--- config.mk ---
export PLATFORM = ihp-sg13g2
export DESIGN_NAME = nibble_serial_adder
export DESIGN_NICKNAME = d
export VERILOG_FILES = /design/src/rtl/nibble_serial_adder.sv
export SDC_FILE = /design/constraint.sdc
export NUM_CORES = 1
export LEC_CHECK = 0
export ABC_AREA = 1
export BUFFER_PORTS_ARGS = -buffer_cell sg13g2_buf_1
export CAP_MARGIN = 20
export CORE_MARGIN = 22
export CORE_UTILIZATION = 40
export DETAILED_ROUTE_END_ITERATION = 8
export PLACE_DENSITY_LB_ADDON = 0.1
export RECOVER_POWER = 50
export SYNTH_ARGS = -nofsm -noshare
export SYNTH_HDL_FRONTEND = slang
export SYNTH_SLANG_ARGS = --single-unit
--- constraint.sdc ---
create_clock -name clk -period 3.7 [get_ports clk]
set_input_delay 0.37 -clock clk [delete_from_list [all_inputs] [get_ports clk]]
set_output_delay 0.37 -clock clk [all_outputs]
set_load 0.01 [all_outputs]
--- src/rtl/nibble_serial_adder.sv ---
// Multi-cycle WIDTH-bit adder: one 4-bit carry look-ahead nibble per clock, carry held between
// nibbles, start/busy/done handshake. WIDTH must be a multiple of 4 and at least 4.
module nibble_serial_adder #(
  parameter int unsigned WIDTH = 16
) (
  input  logic             clk,
  input  logic             rst,
  input  logic             start,
  input  logic [WIDTH-1:0] A,
  input  logic [WIDTH-1:0] B,
  input  logic             c,
  output logic             busy,
  output logic             done,
  output logic [WIDTH-1:0] S,
  output logic             C
);

  localparam int unsigned N    = WIDTH / 4;
  localparam int unsigned IdxW = (N > 1) ? $clog2(N) : 1;

  typedef enum logic [1:0] {StIdle, StRun, StDone} state_e;

  state_e            state_q, state_d;
  logic [WIDTH-1:0]  a_q, a_d;
  logic [WIDTH-1:0]  b_q, b_d;
  logic [WIDTH-1:0]  sum_q, sum_d;
  logic              carry_q, carry_d;
  logic [IdxW-1:0]   idx_q, idx_d;
  logic [WIDTH-1:0]  s_q, s_d;
  logic              c_q, c_d;

  logic [3:0]        a_nib, b_nib, p, g, s_nib;
  logic [4:0]        cy;
  logic [WIDTH-1:0]  sum_new;
  logic              last;

  // Nibble slice, CLA nibble adder, and merge of the new sum nibble into the working sum.
  always_comb begin
    a_nib   = '0;
    b_nib   = '0;
    sum_new = sum_q;
    for (int k = 0; k < N; k++) begin
      if (idx_q == IdxW'(k)) begin
        a_nib = a_q[4*k +: 4];
        b_nib = b_q[4*k +: 4];
      end
    end
    p     = a_nib ^ b_nib;
    g     = a_nib & b_nib;
    cy[0] = carry_q;
    cy[1] = g[0] | (p[0] & cy[0]);
    cy[2] = g[1] | (p[1] & g[0]) | (p[1] & p[0] & cy[0]);
    cy[3] = g[2] | (p[2] & g[1]) | (p[2] & p[1] & g[0]) | (p[2] & p[1] & p[0] & cy[0]);
    cy[4] = g[3] | (p[3] & g[2]) | (p[3] & p[2] & g[1]) | (p[3] & p[2] & p[1] & g[0])
          | (p[3] & p[2] & p[1] & p[0] & cy[0]);
    s_nib = p ^ cy[3:0];
    for (int k = 0; k < N; k++) begin
      if (idx_q == IdxW'(k)) sum_new[4*k +: 4] = s_nib;
    end
    last = (idx_q == IdxW'(N - 1));
  end

  always_comb begin
    state_d = state_q;
    a_d     = a_q;
    b_d     = b_q;
    sum_d   = sum_q;
    carry_d = carry_q;
    idx_d   = idx_q;
    s_d     = s_q;
    c_d     = c_q;
    case (state_q)
      StIdle: begin
        if (start) begin
          a_d     = A;
          b_d     = B;
          sum_d   = '0;
          carry_d = c;
          idx_d   = '0;
          state_d = StRun;
        end
      end
      StRun: begin
        sum_d   = sum_new;
        carry_d = cy[4];
        idx_d   = idx_q + 1'b1;
        if (last) begin
          s_d     = sum_new;
          c_d     = cy[4];
          idx_d   = '0;
          state_d = StDone;
        end
      end
      StDone:  state_d = StIdle;
      default: state_d = StIdle;
    endcase
  end

  always_ff @(posedge clk) begin
    if (rst) begin
      state_q <= StIdle;
      a_q     <= '0;
      b_q     <= '0;
      sum_q   <= '0;
      carry_q <= 1'b0;
      idx_q   <= '0;
      s_q     <= '0;
      c_q     <= 1'b0;
    end else begin
      state_q <= state_d;
      a_q     <= a_d;
      b_q     <= b_d;
      sum_q   <= sum_d;
      carry_q <= carry_d;
      idx_q   <= idx_d;
      s_q     <= s_d;
      c_q     <= c_d;
    end
  end

  assign busy = (state_q != StIdle);
  assign done = (state_q == StDone);
  assign S    = s_q;
  assign C    = c_q;

endmodule
Word-level counts from Yosys, hierarchy flattened. Cells that the tools add are included.

Register bits after elaboration: 70. Word-level logic and storage cells: 75. Output and inout port bits: 19. Input bits: 36.

$add $sub $neg: 1. Multiplexer cells: 22. Reduce and logical (&&, ||, !) cells: 8. Equal/unequal tests: 7. Bitwise logic cells: 29.

Operators by type and width (count): two-way mux 4 bit (12); one-hot mux 16 bit (2 select lines) (1); bitwise AND 1 bit (16); two-way mux 16 bit (1); OR 1 bit (10); two-way mux 2 bit (4); one-hot mux 2 bit (2 select lines) (2); AND reduction 2 bit (4); bitwise XOR 4 bit (2); equality test 2 bit (second input constant) (3); bitwise AND 4 bit (1); equality test 2 x 1 -> 1 bit (second input constant) (2); logical NOT 2 bit (2); inequality test 2 bit (second input constant) (2); nonzero test 2 bit (2); adder 2 x 1 -> 2 bit (second input constant) (1); one-hot mux 1 bit (2 select lines) (1); two-way mux 1 bit (1).

Depth between registers and ports, before layout.
Word-level depth: 13. Gate-level depth with buffers: 15. Mapped depth without buffers: 15.

Least setup slack after synthesis. OpenSTA, ideal clock, no wires.

Kind: reg2reg. Start point: reg idx_q[1]. End point: reg sum_q[2]. Library setup time: 126 ps. Period minus slack after synthesis: 1319 ps. Required time: 3574 ps. Arrival time: 1193 ps. Path buffers: 2. Setup slack: 2381 ps. Cell stages (with the launch flop): 14. Cell sequence: dfrbpq_1 > buf_16 > nor2_2 > buf_8 > nand2_2 > nand2_2 > nor2_2 > nand2_2 > a21oi_2 > o21ai_1 > xnor2_1 > o21ai_1 > nand2_1 > a21oi_1.

Cells in the longest elaborated chain, start to end: 12. Elaborated cells between the ends (all ways): 22. Classes of those cells: eq/ne: 3; mux: 10; bitwise: 8; reduce/logical: 1.

RTL lines: start, declared (line 28) `logic [IdxW-1:0] idx_q, idx_d;`; start signal, assigned (line 115) `idx_q <= idx_d;`; logical NOT 2 bit (line 43, 58); two-way mux 4 bit (4 in a row) (line 43) `if (idx_q == IdxW'(k)) begin`; bitwise XOR 4 bit or bitwise AND 4 bit (tied branches) (line 48, 49); bitwise AND 1 bit (line 52) `cy[2] = g[1] | (p[1] & g[0]) | (p[1] & p[0] & cy[0]);`; OR 1 bit or bitwise AND 1 bit (tied branches) (line 52); OR 1 bit (line 52); bitwise XOR 4 bit (line 56) `s_nib = p ^ cy[3:0];`; two-way mux 4 bit (*) (line 58) `if (idx_q == IdxW'(k)) sum_new[4*k +: 4] = s_nib;`; one-hot mux 16 bit (2 select lines) (*) (line 72) `case (state_q)`; end signal, assigned (line 113) `sum_q <= sum_d;`; end, declared (line 26) `logic [WIDTH-1:0] sum_q, sum_d;`.

Mark *: on every way between the ends. The rest lies on a longest branch, timed or not. A chain may end at the register's enable or synchronous reset.

Final worst setup path.
Start point: reg idx_q[0]. End point: reg s_q[10] (netlist: S[10]).

Cells in the longest elaborated chain, start to end: 11. Elaborated cells between the ends (all ways): 22. Classes of those cells: eq/ne: 3; mux: 9; bitwise: 8; reduce/logical: 2.

RTL lines: logical NOT 2 bit (line 43); two-way mux 4 bit (4 in a row) (line 43); bitwise XOR 4 bit or bitwise AND 4 bit (tied branches) (line 48, 49); bitwise AND 1 bit (line 52); OR 1 bit or bitwise AND 1 bit (tied branches) (line 52); OR 1 bit (line 52); bitwise XOR 4 bit (line 56); two-way mux 4 bit (line 58); end signal, assigned (line 107) `s_q <= '0;`; end signal, assigned (line 116) `s_q <= s_d;`; end, declared (line 29) `logic [WIDTH-1:0] s_q, s_d;`.

Parallel ways exist; a longest one is shown, timed or not.

==> out/metrics.cfg <==
[logic_synthesis]
yosysUniqueCellTypes = 24
avgSynthCellArea_um2 = 15.2
synth-seq-cells = 66
ys_seq_area_frac = 0.535
syn-cell-area_mm2 = 0.00605
netlist_instances = 397
ys_warn_count = 1

[layout]
layout-drive-gt1-share = 0.0779
area_delta_synth_final_pct = 21.4
fin_nets = 576
antenna_cells = 0
layout_common_cells = buf_1 (81), inv_1 (70), dfrbpq_1 (66), tiehi (66), a21oi_1 (66)
nFillCells = 935
fin_area_mm2 = 0.00735
instances_no_fill = 552
final_common_cell = buf_1

[global_route]
grtUsageTotal = 0.0609
grt_max_degree = 17
gr-total-overflow = 0
grt_pass1_vias = 3063
antenna_found_initial = 0
grt_first_pass_wirelength_um = 19100

[clock_network]
cts_setup_buffers = 0
clk_latency_ns = 0.33
clockBufferDepth = 2
cts-hold-fix-buffers = 0
tritoncts = done
htree_levels = 4
clk_pin_slew_ns = 0.03
cts_inserted_buffers = 17
cts_root_buf = buf_4
cts_resized = 0
clkSinkCount = 66

[placed_design]
post_dp_cell_area_mm2 = 0.00688
dpl.cell_count = 521
portBuffers = 54
gp_congestion = 0.505
dp_hpwl_um = 9470

[worst_setup_path]
endpoint_kind = flip-flop
ff2ff_path_depth = 13
cp_slowest_stage_delay_ns = 0.23
crit_path_start = idx_q[0]$_SDFFE_PP0P_
worstSetupPathType = flip-flop to flip-flop
r2r_start = idx_q[0]$_SDFFE_PP0P_
path_max_fanout = 8
cp.arrival_ns = 2.03
worst_r2r_endpoint = S[10]$_SDFFE_PP0P_
required_ns = 3.90
critPathCapture = S[10]$_SDFFE_PP0P_
slowest_stage = dfrbpq_1
rrSetupSlack_ns = 1.87
start_kind = flip-flop
path_cells = buf_1 -> inv_2 -> nor2_2 -> nand2_2 -> o21ai_1 -> nor2_1 -> nand2_2 -> nand2_2 -> o21ai_1 -> xnor2_1 -> o21ai_1 -> inv_1 -> a21oi_1

[pwr]
p_leak_nw = 489
switchingPower_mw = 0.331
peakVddDrop_uv = 8780
p_int_mw = 1.39
seqPwrFrac = 0.593
pwr-share-comb = 0.087
pwr_density_cell_mw_per_mm2 = 235
p_sw_frac = 0.192
p_clk_frac = 0.320

[routing]
drt_wl_total_um = 12000
num_vias = 2902
routedWlPerCell_um = 21.8
viasPerCell = 5.26
route.detailed.drc = 0
drtIter0Drc = 92
ant_nets = 0
dr.pass1.iters = 4

[timing]
finalMaxSlewViolations = 0
rsz0062_at_grt = no
hold_viol_final = 0
drv_fanout = 1
tightest_slew_ns = 0.404
fin_crit_ns = 1.83
clock.fmax_mhz = 547
fin_setup_tns_ns = 0
relSlewSlack = 0.839
finalCritPeriodShare = 0.494
setup_viol = 0
fin_skew_ns = 0.00491

[floorplanning]
core-area_mm2 = 0.0149
nWellTaps = 0
num_rows = 32
start_util = 0.407
die_w_um = 167
die_area_mm2 = 0.0279
io_pins = 55
dieHeight_um = 167

[status]
violations = fanout limit
status = complete, but fails checks

[min_path]
hold_class = input pin to flip-flop

[run]
maxCapViolCount = 0

==> metrics by stage <==
stage	total power, mW	setup slack [ns]	utilization	hold WS (ns)
4_1_cts	1.74	1.89	0.494	0.175
3_5_place_dp	1.18	1.92	0.463	0.293
5_1_grt	1.79	1.72	0.494	0.164
3_3_place_gp	1.18	1.99	0.463	0.289
6_report	1.73	1.87	0.494	0.195
2_1_floorplan	1.14	2.38	-	0.269
==> flip-flops by register name, indices dropped and copies added, names as in the netlist <==
name / cells
C: 1
S: 16
a_q: 16
b_q: 16
carry_q: 1
idx_q: 2
state_q: 2
sum_q: 12
==> worst max-delay path: cells and delay by family (launching register included) <==
kind                      cells  cell delay [ns]
AOI/OAI and AO/OA             4             0.47
xor gates and xnor gates      1             0.19
buffers and inverters         3             0.37
DFF                           1             0.23
and+or+nand+nor               5             0.43
==> layout make-up <==
class	instances	area, um^2	share of cell area
clock inverter	14	76.2	0.0104
sequential	66	3230	0.440
inverter	58	323	0.0440
tie	66	479	0.0652
multi-input combinational	250	2260	0.307
clock buffer	17	392	0.0533
timing repair buffer	81	588	0.0800
==> synthesized netlist by cell type (all sizes together) <==
cell | count | area (um^2)
nand3 | 17 | 154
nor2b | 3 | 27.2
a21oi | 68 | 628
nor2 | 16 | 142
o21ai | 59 | 535
a21o | 1 | 12.7
dfrbpq | 66 | 3230
or2 | 1 | 9.07
nand2b | 8 | 72.6
inv | 58 | 323
xnor2 | 2 | 29.0
a22oi | 3 | 32.5
buf | 22 | 230
a221oi | 2 | 29.0
nand2 | 67 | 541
xor2 | 3 | 43.5
tiehi | 1 | 7.26
==> worst min path at each step <==
stage | start | to | slack (ns) | cells past startpoint
finish | B[14] | b_q[14]$_SDFFE_PP0P_ | 0.20 | 3
global route | B[14] | b_q[14]$_SDFFE_PP0P_ | 0.16 | 3
CTS | B[4] | b_q[4]$_SDFFE_PP0P_ | 0.18 | 3
detailed placement | S[12]$_SDFFE_PP0P_ | S[12]$_SDFFE_PP0P_ | 0.29 | 2
global placement | a_q[13]$_SDFFE_PP0P_ | a_q[13]$_SDFFE_PP0P_ | 0.29 | 2
floorplan | a_q[13]$_SDFFE_PP0P_ | a_q[13]$_SDFFE_PP0P_ | 0.27 | 2
==> power by group through the flow <==
stage	logic (mW)	clock network (mW)	registers, mW
6_report	0.151	0.552	1.02
5_1_grt	0.171	0.597	1.03
3_3_place_gp	0.148	0	1.03
2_1_floorplan	0.112	0	1.03
3_5_place_dp	0.150	0	1.03
4_1_cts	0.151	0.568	1.02
==> cells by family after synthesis <==
logic type	share of synthesized area
other cells	0.00120
flops	0.535
simple gates	0.156
buf+inv	0.0915
compound gates	0.205
xor+xnor	0.0120
==> layer usage <==
layer / share of wire / track usage / wire [um]
Metal2: 0.52 / 0.144 / 6200
Metal3: 0.47 / 0.104 / 5670
Metal4: 0.013 / 0 / 153
Metal5: 0 / 0 / 0
Note: power is estimated with default switching activity, not from simulation.
